[config.mk]
export PLATFORM = ihp-sg13g2
export DESIGN_NAME = btn_debounce
export DESIGN_NICKNAME = d
export VERILOG_FILES = /design/src/rtl/btn_debounce.sv
export SDC_FILE = /design/constraint.sdc
export NUM_CORES = 1
export LEC_CHECK = 0
export BUFFER_PORTS_ARGS = -buffer_cell sg13g2_buf_2
export CORE_ASPECT_RATIO = 0.5
export CORE_UTILIZATION = 57
export DETAILED_ROUTE_END_ITERATION = 7
export PLACE_DENSITY = 0.77
export SLEW_MARGIN = 10
export SYNTH_ARGS = -nofsm -noshare
export SYNTH_HDL_FRONTEND = slang
export SYNTH_SLANG_ARGS = --single-unit
[constraint.sdc]
create_clock -name clk -period 2.25 [get_ports clk]
set_input_delay 0.3375 -clock clk [delete_from_list [all_inputs] [get_ports clk]]
set_output_delay 0.3375 -clock clk [all_outputs]
set_load 0.1 [all_outputs]
[src/rtl/btn_debounce.sv]
// btn_debounce: multi-channel push-button debouncer.
// Per channel: input synchronizer, stability counter and 4-state FSM.
module btn_debounce #(
   parameter int N_BTN       = 4,
   parameter int DB_CYCLES   = 250000,
   parameter int SYNC_STAGES = 2
) (
   input  logic             clk,
   input  logic             rst_n,
   input  logic [N_BTN-1:0] btn_raw,
   output logic [N_BTN-1:0] btn_db,
   output logic [N_BTN-1:0] btn_busy
);

   localparam int CW = $clog2(DB_CYCLES + 1);
   localparam logic [CW-1:0] LAST = CW'(DB_CYCLES - 1);
   localparam logic [CW-1:0] ONE  = CW'(1);

   // State bits are {db, busy}: outputs come straight from flops.
   typedef enum logic [1:0] {
      S_LOW  = 2'b00,
      S_RISE = 2'b01,
      S_HIGH = 2'b10,
      S_FALL = 2'b11
   } state_t;

   for (genvar i = 0; i < N_BTN; i++) begin : g_ch
      logic [SYNC_STAGES-1:0] sync;
      logic                   s;
      state_t                 state;
      logic [CW-1:0]          cnt;

      // Bring the raw button level into the clk domain.
      always_ff @(posedge clk or negedge rst_n) begin
         if (!rst_n) begin
            sync <= '0;
         end else begin
            sync <= {sync[SYNC_STAGES-2:0], btn_raw[i]};
         end
      end

      assign s = sync[SYNC_STAGES-1];

      // Accept a level change only after DB_CYCLES stable samples.
      always_ff @(posedge clk or negedge rst_n) begin
         if (!rst_n) begin
            state <= S_LOW;
            cnt   <= '0;
         end else begin
            unique case (state)
               S_LOW: begin
                  if (s) begin
                     state <= S_RISE;
                     cnt   <= ONE;
                  end
               end
               S_RISE: begin
                  if (!s) begin
                     state <= S_LOW;
                     cnt   <= '0;
                  end else if (cnt == LAST) begin
                     state <= S_HIGH;
                     cnt   <= '0;
                  end else begin
                     cnt <= cnt + ONE;
                  end
               end
               S_HIGH: begin
                  if (!s) begin
                     state <= S_FALL;
                     cnt   <= ONE;
                  end
               end
               S_FALL: begin
                  if (s) begin
                     state <= S_HIGH;
                     cnt   <= '0;
                  end else if (cnt == LAST) begin
                     state <= S_LOW;
                     cnt   <= '0;
                  end else begin
                     cnt <= cnt + ONE;
                  end
               end
            endcase
         end
      end

      assign btn_db[i]   = state[1];
      assign btn_busy[i] = state[0];
   end

endmodule

[ihp-sg13g2_excerpts/config.mk]
# Some lines of ihp-sg13g2/config.mk
# A value set with ?= is a default, which the design's own settings replace.
export DONT_USE_CELLS += \
sg13g2_lgcp_1 \
sg13g2_sighold \
sg13g2_slgcp_1 \
sg13g2_dfrbp_2
export IO_PLACER_V ?= Metal2
export IO_PLACER_H ?= Metal3
export MIN_ROUTING_LAYER    ?= Metal2
export MAX_ROUTING_LAYER    ?= Metal5
[ihp-sg13g2_excerpts/tech.lef]
# Some lines of ihp-sg13g2/lef/sg13g2_tech.lef
LAYER Metal2
  TYPE ROUTING ;
  DIRECTION VERTICAL ;
  PITCH 0.48 ;
  WIDTH 0.20 ;
END Metal2
LAYER Metal3
  TYPE ROUTING ;
  DIRECTION HORIZONTAL ;
  PITCH 0.42 ;
  WIDTH 0.20 ;
END Metal3
LAYER Metal4
  TYPE ROUTING ;
  DIRECTION VERTICAL ;
  PITCH 0.48 ;
  WIDTH 0.20 ;
END Metal4
LAYER Metal5
  TYPE ROUTING ;
  DIRECTION HORIZONTAL ;
  PITCH 0.42 ;
  WIDTH 0.20 ;
END Metal5
# Some lines of ihp-sg13g2/lef/sg13g2_stdcell.lef
SITE CoreSite
  CLASS CORE ;
  SIZE 0.48 BY 3.78 ;
END CoreSite
[ihp-sg13g2_excerpts/setRC.tcl]
# Some lines of ihp-sg13g2/setRC.tcl
# Resistance in kohm and capacitance in pF, per um of wire. Final timing uses extracted values instead.
set_layer_rc -layer Metal2 -resistance 2.53519E-03 -capacitance 1.69121E-04
set_layer_rc -layer Metal3 -resistance 1.54329E-03 -capacitance 1.82832E-04
set_layer_rc -layer Metal4 -resistance 6.31424E-04 -capacitance 1.66454E-04
set_layer_rc -layer Metal5 -resistance 6.84051E-04 -capacitance 8.57431E-05
set_wire_rc -signal -resistance 2.07259E-03 -capacitance 1.73072E-04
set_wire_rc -clock -resistance 2.48603E-03 -capacitance 1.44812E-04
[ihp-sg13g2_excerpts/cells.lib]
/* Parts of the Liberty data used for synthesis and timing (excerpt, values as in the source).
   Cells: for some kinds of gate, the type with the most total area after synthesis (run 1). It also
   covers part of the worst setup path after synthesis (run 1). Some of that path's arcs have their
   delay table, in full. Of an arc's conditions, only those that set its delay on the path are kept.
   Other cells, attributes and tables are omitted. */
/* ihp-sg13g2/lib/sg13g2_stdcell_typ_1p20V_25C.lib */
library (sg13g2_stdcell_typ_1p20V_25C) {
  delay_model : table_lookup;
  capacitive_load_unit (1,pf);
  leakage_power_unit : "1pW";
  time_unit : "1ns";
  voltage_unit : "1V";
  nom_temperature : 25;
  nom_voltage : 1.2;
  operating_conditions (sg13g2_stdcell_typ_1p20V_25C) {
    process : 1;
    temperature : 25;
    voltage : 1.2;
  }
  lu_table_template (TIMING_DELAY_7x7ds1) {
    variable_1 : input_net_transition;
    variable_2 : total_output_net_capacitance;
  }
  cell (sg13g2_a21oi_1) {
    area : 9.072;
    cell_leakage_power : 114.477;
    pin (Y) {
      direction : "output";
      function : "!((A1*A2)+B1)";
      max_capacitance : 0.3;
    }
    pin (A1) {
      direction : "input";
      capacitance : 0.00301392;
    }
    pin (A2) {
      direction : "input";
      capacitance : 0.00304949;
    }
    pin (B1) {
      direction : "input";
      capacitance : 0.00287829;
    }
  }
  cell (sg13g2_and2_1) {
    area : 9.072;
    pin (X) {
      direction : "output";
      function : "(A*B)";
      max_capacitance : 0.3;
      timing () {
        related_pin : "B";
        timing_sense : positive_unate;
        timing_type : combinational;
        cell_rise (TIMING_DELAY_7x7ds1) {
          index_1 ("0.0186, 0.0966, 0.174, 0.3294, 0.6408, 1.263, 2.5074");
          index_2 ("0.001, 0.0234, 0.039, 0.0648, 0.108, 0.18, 0.3");
          values ( \
            "0.0708644, 0.139707, 0.183297, 0.254913, 0.374553, 0.573992, 0.906072", \
            "0.101782, 0.171414, 0.21506, 0.286705, 0.406499, 0.60576, 0.938076", \
            "0.12286, 0.19369, 0.237393, 0.309169, 0.428788, 0.628273, 0.960245", \
            "0.153264, 0.226618, 0.270243, 0.341977, 0.461873, 0.661303, 0.993491", \
            "0.194895, 0.275986, 0.319144, 0.390797, 0.510158, 0.709518, 1.04161", \
            "0.249501, 0.343695, 0.388548, 0.460117, 0.57928, 0.778562, 1.11102", \
            "0.321032, 0.436225, 0.485923, 0.559083, 0.679413, 0.879465, 1.2122" \
          );
        }
      }
    }
    pin (A) {
      direction : "input";
      capacitance : 0.00254256;
    }
    pin (B) {
      direction : "input";
      capacitance : 0.00253612;
    }
  }
  cell (sg13g2_dfrbpq_1) {
    area : 48.9888;
    cell_leakage_power : 510.516;
    pin (Q) {
      direction : "output";
      function : "IQ";
      max_capacitance : 0.3;
    }
    pin (CLK) {
      direction : "input";
      capacitance : 0.00276968;
    }
    pin (D) {
      direction : "input";
      capacitance : 0.00141962;
    }
    pin (RESET_B) {
      direction : "input";
      capacitance : 0.00508666;
    }
    ff (IQ,IQN) {
      clear : "RESET_B'";
      clocked_on : "CLK";
      next_state : "D";
    }
  }
  cell (sg13g2_nand3_1) {
    area : 9.072;
    cell_leakage_power : 87.1848;
    pin (Y) {
      direction : "output";
      function : "!(A*B*C)";
      max_capacitance : 0.3;
    }
    pin (A) {
      direction : "input";
      capacitance : 0.00287977;
    }
    pin (B) {
      direction : "input";
      capacitance : 0.00300949;
    }
    pin (C) {
      direction : "input";
      capacitance : 0.00297917;
    }
  }
  cell (sg13g2_o21ai_1) {
    area : 9.072;
    cell_leakage_power : 126.64;
    pin (Y) {
      direction : "output";
      function : "!((A1+A2)*B1)";
      max_capacitance : 0.3;
      timing () {
        related_pin : "B1";
        timing_sense : negative_unate;
        timing_type : combinational;
        when : "(!A1 * A2)";
        cell_fall (TIMING_DELAY_7x7ds1) {
          index_1 ("0.0186, 0.0966, 0.174, 0.3294, 0.6408, 1.263, 2.5074");
          index_2 ("0.001, 0.0234, 0.039, 0.0648, 0.108, 0.18, 0.3");
          values ( \
            "0.0305325, 0.125421, 0.189685, 0.295857, 0.473533, 0.769475, 1.2627", \
            "0.0513187, 0.164905, 0.230136, 0.336448, 0.514298, 0.81075, 1.30396", \
            "0.0623565, 0.198658, 0.268314, 0.376429, 0.554242, 0.850408, 1.34397", \
            "0.0764785, 0.250706, 0.332275, 0.450627, 0.633447, 0.929889, 1.42266", \
            "0.0946925, 0.325776, 0.429484, 0.57201, 0.778373, 1.08925, 1.58432", \
            "0.116567, 0.429012, 0.565673, 0.750947, 1.00547, 1.36629, 1.89842", \
            "0.139551, 0.558188, 0.747135, 0.995308, 1.33004, 1.78661, 2.42144" \
          );
        }
      }
    }
    pin (A1) {
      direction : "input";
      capacitance : 0.00337155;
    }
    pin (A2) {
      direction : "input";
      capacitance : 0.0033406;
    }
    pin (B1) {
      direction : "input";
      capacitance : 0.00320963;
    }
  }
}
* The excerpt's cells in the synthesized netlist (run 1)
Instances and area:
- dfrbpq_1 | count 88, area of all instances 4311.0 µm²
- o21ai_1 | count 87, area of all instances 789.3 µm²
- a21oi_1 | count 40, area of all instances 362.9 µm²
- nand3_1 | count 33, area of all instances 299.4 µm²
- and2_1 | count 22, area of all instances 199.6 µm²
- types not in the excerpt (30) | count 269, area of all instances 2734.1 µm²
- all cells | count 539, area of all instances 8696.2 µm²

* Worst setup path after synthesis (run 1), arc by arc
No wires, ideal clock.
Launch: path type flip-flop to flip-flop, launch clock arrival 0.0000 ns
Arcs:
- dfrbpq_1 | pins CLK to Q, transitions rise to rise, input slew 0.0000 ns, fanout 3, load capacitance 0.1087 pF, cell delay 0.4493 ns, output arrival 0.4493 ns
- xor2_1 | pins A to X, transitions rise to rise, input slew 0.4452 ns, fanout 7, load capacitance 0.0200 pF, cell delay 0.3022 ns, output arrival 0.7515 ns
- and2_1 | pins B to X, transitions rise to rise, input slew 0.2354 ns, fanout 1, load capacitance 0.0087 pF, cell delay 0.1596 ns, output arrival 0.9111 ns
- buf_8 | pins A to X, transitions rise to rise, input slew 0.0531 ns, fanout 10, load capacitance 0.0304 pF, cell delay 0.0842 ns, output arrival 0.9953 ns
- o21ai_1 | pins B1 to Y, transitions rise to fall, input slew 0.0301 ns, fanout 4, load capacitance 0.0172 pF, cell delay 0.1042 ns, output arrival 1.0995 ns
- buf_8 | pins A to X, transitions fall to fall, input slew 0.1191 ns, fanout 10, load capacitance 0.0293 pF, cell delay 0.1176 ns, output arrival 1.2171 ns
- nor4_1 | pins C to Y, transitions fall to rise, input slew 0.0300 ns, fanout 1, load capacitance 0.0027 pF, cell delay 0.1214 ns, output arrival 1.3384 ns
- a21o_1 | pins B1 to X, transitions rise to rise, input slew 0.1161 ns, fanout 1, load capacitance 0.0014 pF, cell delay 0.0936 ns, output arrival 1.4320 ns
End of the path: arrival 1.4320 ns, data required time 2.1332 ns, slack 0.7012 ns

==> flow_summary.json, run 1 <==
{
  "outcome": "complete, but fails checks",
  "violations": "fanout limit",
  "vdd_drop_max_v": 0.00294,
  "final-setup-viol-count": 0,
  "reg2regPathDepth": 6,
  "r2r_start": "g_ch[2].cnt[0]",
  "fp.dieH_um": 122,
  "antenna_cells": 0,
  "fmax_mhz": 567,
  "reg2reg_slack_ns": 0.49,
  "place_inst": 546,
  "hold_violations": 0,
  "cts.sinks": 88,
  "cp_data_required_time_ns": 2.43,
  "drc": 0,
  "fp.dieArea_um2": 25700,
  "fin_setup_tns_ns": 0,
  "rows": 22,
  "min_period_ns": 1.76,
  "syn_area_per_cell_um2": 16.1,
  "worst-path-max-fanout": 8,
  "grtUsagemetal4_pct": 0,
  "h-tree-depth": 4,
  "initial_core_util_pct": 60.0,
  "synth_area_um2": 8700,
  "yosysTopAreaCellShare_pct": 49.6,
  "max_stage_delay_ns": 0.35,
  "yosys-top-cells-area": "dfrbpq_1 (50%), o21ai_1 (9.1%), a21oi_1 (4.2%)",
  "synth.ff_latch_count": 88,
  "maxSlewHeadroom_pct": 85.0,
  "synth_nets": 545,
  "critPathLaunchType": "flip-flop",
  "drt-pass1-iter-count": 4,
  "hold_buffers": 0,
  "grt-busiest-layer": "Metal2",
  "yosysWarnings": 1,
  "postCtsSetupRepairBufs": 0,
  "powerDensity_nw_per_um2": 411,
  "fin_worst_skew_ns": 0.00376,
  "grt-ovfl-total": 0,
  "antenna_found_initial": 0,
  "die_x_um": 210,
  "ant_nets": 0,
  "min_to": "g_ch[1].sync[0]",
  "gr-usage-metal2_pct": 18.6,
  "r2r_end": "g_ch[2].cnt[12]",
  "postCtsResizedCells": 0,
  "crit_slowest_cell": "nand4_1",
  "crit_chain": "nand4_1 -> or4_1 -> o21ai_1 -> buf_1 -> o21ai_1 -> a21o_1",
  "clk_latency_ns": 0.29,
  "rsz0062_at_grt": "false",
  "grt_max_degree": 17,
  "wire_per_inst_um": 23.0,
  "clkTransAtPathRegs_ns": 0.03,
  "grt_use_metal3_pct": 11.5,
  "gp_congestion": 0.450,
  "ctsRootBufferMaster": "buf_8",
  "crit_type": "reg2reg",
  "core_um2": 14500,
  "drv_fanout": 1,
  "min_from": "btn_raw[1]",
  "stdcell_count": 571,
  "cts_tree": "built",
  "tightest_slew_ns": 0.376,
  "ys.flop_type": "dfrbpq_1",
  "pin_count": 14,
  "grt_pass1_vias": 3795,
  "portBuffers": 13,
  "numCtsBuffers": 17,
  "grt_pass1_wl_um": 22100,
  "area_delta_synth_final_pct": 8.20,
  "tap_cells": 0,
  "grt_usage_pct": 7.25,
  "final_net_count": 571,
  "holdCritPathClass": "in2reg",
  "drive_gt1_share_pct": 7.36,
  "clockBufferDepth": 2,
  "seq_area_frac_synth_pct": 49.6,
  "via_count": 3868,
  "dr.first_iter.drc_count": 267,
  "maxCapViolCount": 0,
  "end_kind": "flip-flop",
  "slew_viol_final": 0,
  "finalCritPeriodShare_pct": 78.4,
  "finalWirelength_um": 13100,
  "p_leak_nw": 371,
  "yosysTopAreaCell": "dfrbpq_1",
  "yosys.cell_types.count": 35,
  "hpwl_um": 9100,
  "critPathArrivalTime_ns": 1.95,
  "cp_common_cell": "o21ai_1",
  "synth_cells": 539,
  "via_per_inst": 6.77,
  "hold_depth": 1
}
==> worst max-delay path: cells and delay by family, from the launching register on <==
family	cells	cell delay (ns)
buffers and inverters	1	0.21
flip-flops	1	0.26
AO/OA/AOI/OAI	3	0.53
AND/OR/NAND/NOR	2	0.65
==> flip-flops by register name (all words and copies together) (netlist names) <==
name and cells:
g_ch.cnt 72, g_ch.sync 8, g_ch.state 8
==> cell type report <==
type | count | area [um2]
Timing Repair Buffer | 44 | 347
Inverter | 22 | 122
Clock inverter | 8 | 43.5
Sequential cell | 88 | 4310
Multi-Input combinational cell | 392 | 3840
Clock buffer | 17 | 749
Fill cell | 717 | 5080
==> cell families (layout without fill, tap and decap cells) <==
| logic type | count (synthesis) | count (layout) | share of synthesized area, % |
|---|---|---|---|
| flops | 88 | 88 | 49.6 |
| simple gates | 226 | 226 | 24.4 |
| compound gates | 146 | 146 | 15.9 |
| buf+inv | 59 | 91 | 6.30 |
| xor+xnor | 9 | 9 | 1.50 |
| mux | 11 | 11 | 2.30 |
==> synth_stat cells (6+ instances only) <==
cell       n
nand2_1   40
nand4_1   25
a21o_1    13
nand2b_1  13
o21ai_1   87
nor2_1    34
buf_1     17
nand3_1   33
inv_1     21
dfrbpq_1  88
and2_1    22
buf_2     10
a21oi_1   40
xor2_1     9
nor4_1    12
mux2_1    11
or2_1      6
nor3_1    12
==> where the power goes <==
group | total [W] | internal (W) | switching [W]
Combinational | 0.000132 | 0.0000378 | 0.0000944
Clock | 0.00157 | 0.00107 | 0.000492
Sequential | 0.00217 | 0.00215 | 0.0000243
Total | 0.00387 | 0.00326 | 0.000611
==> per-layer routing <==
layer   wire length [um]  up-vias
Metal5                 4        -
Metal4               246        2
Metal3              5900       64
Metal2              6970     1773
Metal1                 -     2029
==> placed cells by master, fill, tap and decap left out, drive strengths merged, types with 22 or more instances in the layout <==
cell | synthesis | layout
nand2 | 40 | 40
nor2 | 34 | 34
inv | 22 | 30
nand4 | 25 | 25
nand3 | 33 | 33
o21ai | 87 | 87
buf | 37 | 61
a21oi | 41 | 41
dfrbpq | 88 | 88
and2 | 22 | 22
==> through the flow <==
| stage | util [%] | hold slack [ns] | power, W | setup slack, ns | cell area, um2 |
|---|---|---|---|---|---|
| finish | 64.9 | 0.130 | 0.00387 | 0.486 | 9410 |
| CTS | 64.9 | 0.105 | 0.00389 | 0.511 | 9410 |
| detailed placement | 59.5 | 0.184 | 0.00232 | 0.520 | 8620 |
| global route | 64.9 | 0.0974 | 0.00397 | 0.368 | 9410 |
| global placement | 59.5 | 0.185 | 0.00231 | 0.635 | 8620 |
| floorplan | - | 0.184 | 0.00229 | 0.701 | 8700 |
==> worst max path at each step <==
stage,from,endpoint,slack (ns),depth (start not counted)
4_1_cts,g_ch[2].cnt[0],g_ch[2].cnt[7],0.51,6
3_3_place_gp,g_ch[2].cnt[0],g_ch[2].cnt[12],0.64,6
5_1_grt,g_ch[2].cnt[0],g_ch[2].cnt[7],0.37,6
2_1_floorplan,g_ch[2].state[1],g_ch[2].cnt[16],0.70,7
6_report,g_ch[2].cnt[0],g_ch[2].cnt[12],0.49,6
3_5_place_dp,g_ch[2].cnt[0],g_ch[2].cnt[17],0.52,6
Note: power is estimated with default switching activity, not from simulation.
==> run 2: changes to the inputs <==
--- a/config.mk
+++ b/config.mk
@@ -7,9 +7,9 @@
 export LEC_CHECK = 0
 export BUFFER_PORTS_ARGS = -buffer_cell sg13g2_buf_2
 export CORE_ASPECT_RATIO = 0.5
-export CORE_UTILIZATION = 57
+export CORE_UTILIZATION = 56
 export DETAILED_ROUTE_END_ITERATION = 7
-export PLACE_DENSITY = 0.77
+export PLACE_DENSITY = 0.78
 export SLEW_MARGIN = 10
 export SYNTH_ARGS = -nofsm -noshare
 export SYNTH_HDL_FRONTEND = slang
==> constraint.sdc (replaced) <==
create_clock -name clk -period 1.45 [get_ports clk]
set_input_delay 0.2175 -clock clk [delete_from_list [all_inputs] [get_ports clk]]
set_output_delay 0.2175 -clock clk [all_outputs]
set_load 0.1 [all_outputs]
==> run 2 against run 1 <==
The flow still finishes with violations (fanout limit). Critical path depth unchanged. Clock-buffer cell count up 7. Worst hold slack gained 0.060 ns. Largest power group unchanged. Highest routed layer is now Metal4.
==> flow_summary.json, run 2 (synthesized netlist as in run 1, its figures left out) <==
{
  "finalCritPeriodShare_pct": 91.3,
  "fp.dieH_um": 123,
  "cts_tree": "built",
  "via_per_inst": 6.64,
  "via_count": 3979,
  "grt_pass1_wl_um": 22700,
  "end_kind": "flip-flop",
  "area_delta_synth_final_pct": 12.1,
  "regArea_um2": 4320,
  "postCtsSetupRepairBufs": 0,
  "final-setup-viol-count": 0,
  "rows": 22,
  "reg2regPathDepth": 6,
  "maxCapViolCount": 0,
  "critPathArrivalTime_ns": 1.51,
  "wire_per_inst_um": 22.6,
  "drc": 0,
  "fin_setup_tns_ns": 0,
  "mostFrequentLayoutCells": "o21ai_1 (87), dfrbpq_1 (85), buf_1 (43)",
  "drv_fanout": 1,
  "drt-pass1-iter-count": 4,
  "cts.sinks": 88,
  "h-tree-depth": 4,
  "finalWirelength_um": 13600,
  "drive_gt1_share_pct": 9.35,
  "outcome": "complete, but fails checks",
  "portBuffers": 13,
  "initial_core_util_pct": 59.5,
  "powerDensity_nw_per_um2": 624,
  "clockBufferDepth": 2,
  "die_x_um": 211,
  "pre_cts_ws_ns": 0.126,
  "hold_violations": 0,
  "ctsRootBufferMaster": "buf_8",
  "dr.first_iter.drc_count": 195,
  "vdd_drop_max_v": 0.0196,
  "largest_reg_flops": 72,
  "cp_common_cell": "o21ai_1",
  "top_regs": "g_ch.cnt: 72 flops, g_ch.state: 8 flops, g_ch.sync: 8 flops",
  "crit_type": "reg2reg",
  "fin_worst_skew_ns": 0.00787,
  "numCtsBuffers": 17,
  "grt-ovfl-total": 0,
  "hold_depth": 0,
  "antenna_cells": 0,
  "antenna_found_initial": 0,
  "crit_start": "g_ch[2].cnt[2]",
  "tightest_slew_ns": 0.375,
  "crit_chain": "nand4_1 -> or4_1 -> o21ai_1 -> buf_1 -> o21ai_1 -> a21o_1",
  "gp_congestion": 0.455,
  "final_common_cell": "o21ai_1",
  "fp.dieArea_um2": 26000,
  "violations": "fanout limit",
  "p_leak_nw": 365,
  "fill_cells": 700,
  "cp_data_required_time_ns": 1.63,
  "holdCritPathClass": "reg2reg",
  "grt_usage_pct": 7.20,
  "clkTransAtPathRegs_ns": 0.03,
  "top_register": "g_ch.cnt",
  "grt_max_degree": 17,
  "max_stage_delay_ns": 0.25,
  "ant_nets": 0,
  "critPathLaunchType": "flip-flop",
  "crit_slowest_cell": "or4_1",
  "pin_count": 14,
  "worst-path-max-fanout": 8,
  "maxSlewHeadroom_pct": 85.1,
  "setup_ws_ns": 0.126,
  "clk_latency_ns": 0.30,
  "grt_pass1_vias": 3828,
  "r2r_start": "g_ch[2].cnt[2]",
  "whs_ns": 0.190,
  "tap_cells": 0,
  "final_net_count": 592,
  "min_from": "g_ch[1].sync[0]",
  "min_period_ns": 1.32,
  "rsz0062_at_grt": "false",
  "slew_viol_final": 0,
  "hpwl_um": 9460,
  "core_um2": 14600,
  "fmax_mhz": 756,
  "multiInputGateArea_um2": 3850
}
## run 2: cell count changes in the layout (fill, tap and decap cells not counted), sizes merged
cell / delta
buf: +24
dlygate4sd3: +4
## run 2: repair_timing
| item | in CTS | in global routing |
|---|---|---|
| hold buffers | 1 | 3 |
| endpoints found under the setup margin | 0 | 1 |
| endpoints found under the hold margin | 1 | 3 |
| gates resized for setup | 0 | 1 |
## run 2: path summary, 6_finish.rpt
kind	endpoint	slack, ns
max in group asynchronous	g_ch[0].sync[1]	0.90
min in group asynchronous	g_ch[3].cnt[2]	0.20
worst max register to register	g_ch[2].cnt[16]	0.13
worst min register to register	g_ch[1].sync[1]	0.19
worst min-delay path	g_ch[1].sync[1]	0.19
worst max-delay path	g_ch[2].cnt[16]	0.13
## run 2: critical path, delay by kind of cell, from the launching register on
| family | cells | cell delay, ns |
|---|---|---|
| AOI/OAI and AO/OA | 3 | 0.34 |
| DFF | 1 | 0.22 |
| buffers and inverters | 1 | 0.18 |
| and+or+nand+nor | 2 | 0.47 |
## run 2: final cells by class
type | count | share of cell area, %
Sequential cell | 88 | 44.3
Clock buffer | 24 | 8.21
Clock inverter | 8 | 0.447
Multi-Input combinational cell | 392 | 39.5
Timing Repair Buffer | 65 | 6.33
Inverter | 22 | 1.25
## run 2: routing by layer
layer | global-route usage, % | vias up | wire length, um
Metal1 | - | 2085 | -
Metal2 | 17.8 | 1823 | 7180
Metal3 | 11.6 | 71 | 6090
Metal4 | 0 | 0 | 290
Metal5 | 0 | - | 0
## run 2: stage by stage
step	cell area (um2)	utilization, %	instances	total power [W]
2_1_floorplan	8700	-	539	0.00355
3_3_place_gp	8830	60.4	563	0.00361
3_5_place_dp	8830	60.4	563	0.00362
4_1_cts	9690	66.3	596	0.00613
5_1_grt	9750	66.7	599	0.00626
6_report	9750	66.7	599	0.00609
## run 2: report_power, final
part | switching (W) | internal, W
combinational | 0.000160 | 0.0000817
sequential | 0.0000302 | 0.00333
clock | 0.000764 | 0.00172
==> run 3: changes to the inputs <==
--- a/config.mk
+++ b/config.mk
@@ -6,7 +6,6 @@
 export NUM_CORES = 1
 export LEC_CHECK = 0
 export BUFFER_PORTS_ARGS = -buffer_cell sg13g2_buf_2
-export CORE_ASPECT_RATIO = 0.5
 export CORE_UTILIZATION = 56
 export DETAILED_ROUTE_END_ITERATION = 7
 export PLACE_DENSITY = 0.78
==> run 3 against run 2 <==
The run still ends with fanout limit unresolved. Design area decreased by 3.9%. Clock-buffer cell count decreased by 2. Clock power decreased by 39%. Non-clock buffer count increased by 5. Die area decreased by 2.0%. Setup slack got worse by 0.0017 ns. Largest cell class unchanged. Worst hold slack got worse by 0.084 ns. Final cell count increased by 0.50%.
==> flow_summary.json, run 3 (synthesized netlist as in run 1, its figures left out) <==
{
  "finalCritPeriodShare_pct": 91.4,
  "seqPwrFrac_pct": 65.8,
  "final_net_count": 597,
  "wire_per_inst_um": 22.6,
  "whs_ns": 0.105,
  "antenna_found_initial": 0,
  "grt-ovfl-total": 0,
  "gp_congestion": 0.498,
  "crit_type": "reg2reg",
  "hold_violations": 0,
  "top_register": "g_ch.cnt",
  "worst-path-max-fanout": 8,
  "powerDensity_nw_per_um2": 545,
  "pre_cts_ws_ns": 0.106,
  "dr.first_iter.drc_count": 266,
  "clockBufferDepth": 2,
  "maxCapViolCount": 0,
  "rsz0062_at_grt": "false",
  "fp.dieArea_um2": 25500,
  "p_sw_share_pct": 16.1,
  "p_leak_nw": 399,
  "via_count": 3987,
  "drv_fanout": 1,
  "h-tree-depth": 4,
  "ctsRootBufferMaster": "buf_4",
  "clkTransAtPathRegs_ns": 0.03,
  "drive_gt1_share_pct": 8.64,
  "outcome": "complete, but fails checks",
  "fin_setup_tns_ns": 0,
  "mostFrequentLayoutCells": "o21ai_1 (87), dfrbpq_1 (85), buf_1 (52)",
  "critPathArrivalTime_ns": 1.54,
  "ant_nets": 0,
  "cp_data_required_time_ns": 1.67,
  "top_regs": "g_ch.cnt: 72 flops, g_ch.state: 8 flops, g_ch.sync: 8 flops",
  "power_switching_w": 0.000820,
  "finalWirelength_um": 13600,
  "antenna_cells": 0,
  "die_x_um": 160,
  "final-setup-viol-count": 0,
  "slew_viol_final": 0,
  "grt_usage_pct": 7.41,
  "fill_cells": 773,
  "maxSlewHeadroom_pct": 85.3,
  "combinationalPowerShare_pct": 4.5,
  "fin_worst_skew_ns": 0.00491,
  "fp.dieH_um": 160,
  "rows": 32,
  "fmax_mhz": 755,
  "numCtsBuffers": 17,
  "p_total_w": 0.00510,
  "initial_core_util_pct": 57.8,
  "cts.sinks": 88,
  "final_util_pct": 62.3,
  "critPathLaunchType": "flip-flop",
  "tap_cells": 0,
  "clk_latency_ns": 0.33,
  "core_um2": 15000,
  "drt-pass1-iter-count": 4,
  "pin_count": 14,
  "holdCritPathClass": "in2async",
  "final_common_cell": "o21ai_1",
  "violations": "fanout limit",
  "area_delta_synth_final_pct": 7.68,
  "hpwl_um": 10000,
  "grt_max_degree": 17,
  "min_period_ns": 1.33,
  "largest_reg_flops": 72,
  "portBuffers": 13,
  "tightest_slew_ns": 0.368,
  "end_kind": "flip-flop",
  "p_int_w": 0.00428,
  "via_per_inst": 6.62,
  "drc": 0,
  "grt_pass1_vias": 3878,
  "reg2regPathDepth": 7,
  "p_clk_share_pct": 29.7,
  "grt_pass1_wl_um": 22800,
  "vdd_drop_max_v": 0.0130,
  "setup_ws_ns": 0.125,
  "cts_tree": "built"
}
==> run 3: cell count changes in the layout (fill, tap and decap cells not counted) <==
cell	previous run	this run
buf_1	43	52
buf_16	16	0
buf_2	20	18
buf_4	1	2
buf_8	5	16
nor4_1	11	9
nor4_2	4	6
==> run 3: repair_timing <==
| action | CTS | global route |
|---|---|---|
| endpoints found under the setup margin | 0 | 5 |
| setup buffers | 0 | 1 |
| endpoints found under the hold margin | 4 | 0 |
| gates resized for setup | 0 | 3 |
| hold buffers | 4 | 0 |
==> run 3: critical path, stage by stage, from the launching register on <==
cell      delay [ns]
dfrbpq_1        0.26
nand4_1         0.17
buf_1           0.15
nor4_2          0.17
buf_1           0.15
and2_1          0.12
o21ai_1         0.06
a21o_1          0.13
==> run 3: layer usage <==
layer	routed length, um	track usage (%)	up-vias
Metal5	17	0	-
Metal4	399	0	3
Metal3	5920	11.4	96
Metal2	7240	19.2	1796
Metal1	-	-	2092
==> run 3: power by group through the flow <==
| stage | clock [W] | sequential, W | combinational, W |
|---|---|---|---|
| 2_1_floorplan | 0 | 0.00340 | 0.000157 |
| 3_3_place_gp | 0 | 0.00339 | 0.000212 |
| 3_5_place_dp | 0 | 0.00339 | 0.000220 |
| 4_1_cts | 0.00155 | 0.00336 | 0.000229 |
| 5_1_grt | 0.00165 | 0.00336 | 0.000256 |
| 6_report | 0.00152 | 0.00336 | 0.000230 |
==> run 3: worst paths after layout <==
path	endpoint	slack, ns	start
worst max register to register	g_ch[2].cnt[12]	0.12	g_ch[2].cnt[0]
worst min register to register	g_ch[3].sync[1]	0.20	g_ch[3].sync[0]
worst max-delay path	g_ch[2].cnt[12]	0.12	g_ch[2].cnt[0]
worst min-delay path	g_ch[0].cnt[14]	0.11	rst_n
min in group clk	g_ch[3].sync[1]	0.20	g_ch[3].sync[0]
max in group asynchronous	g_ch[2].cnt[0]	0.90	rst_n
==> run 3: metrics by stage <==
stage	instances	area (um2)
after global routing	602	9360
after floorplan	539	8700
after global placement	567	8790
after detailed placement	567	8790
final	602	9360
after CTS	601	9320
==> run 3: final cells by class <==
| class | count | area (um2) | area share [%] |
|---|---|---|---|
| Clock buffer | 22 | 428 | 4.57 |
| Clock inverter | 8 | 43.5 | 0.465 |
| Inverter | 22 | 122 | 1.30 |
| Multi-Input combinational cell | 392 | 3870 | 41.3 |
| Sequential cell | 88 | 4320 | 46.1 |
| Timing Repair Buffer | 70 | 584 | 6.24 |
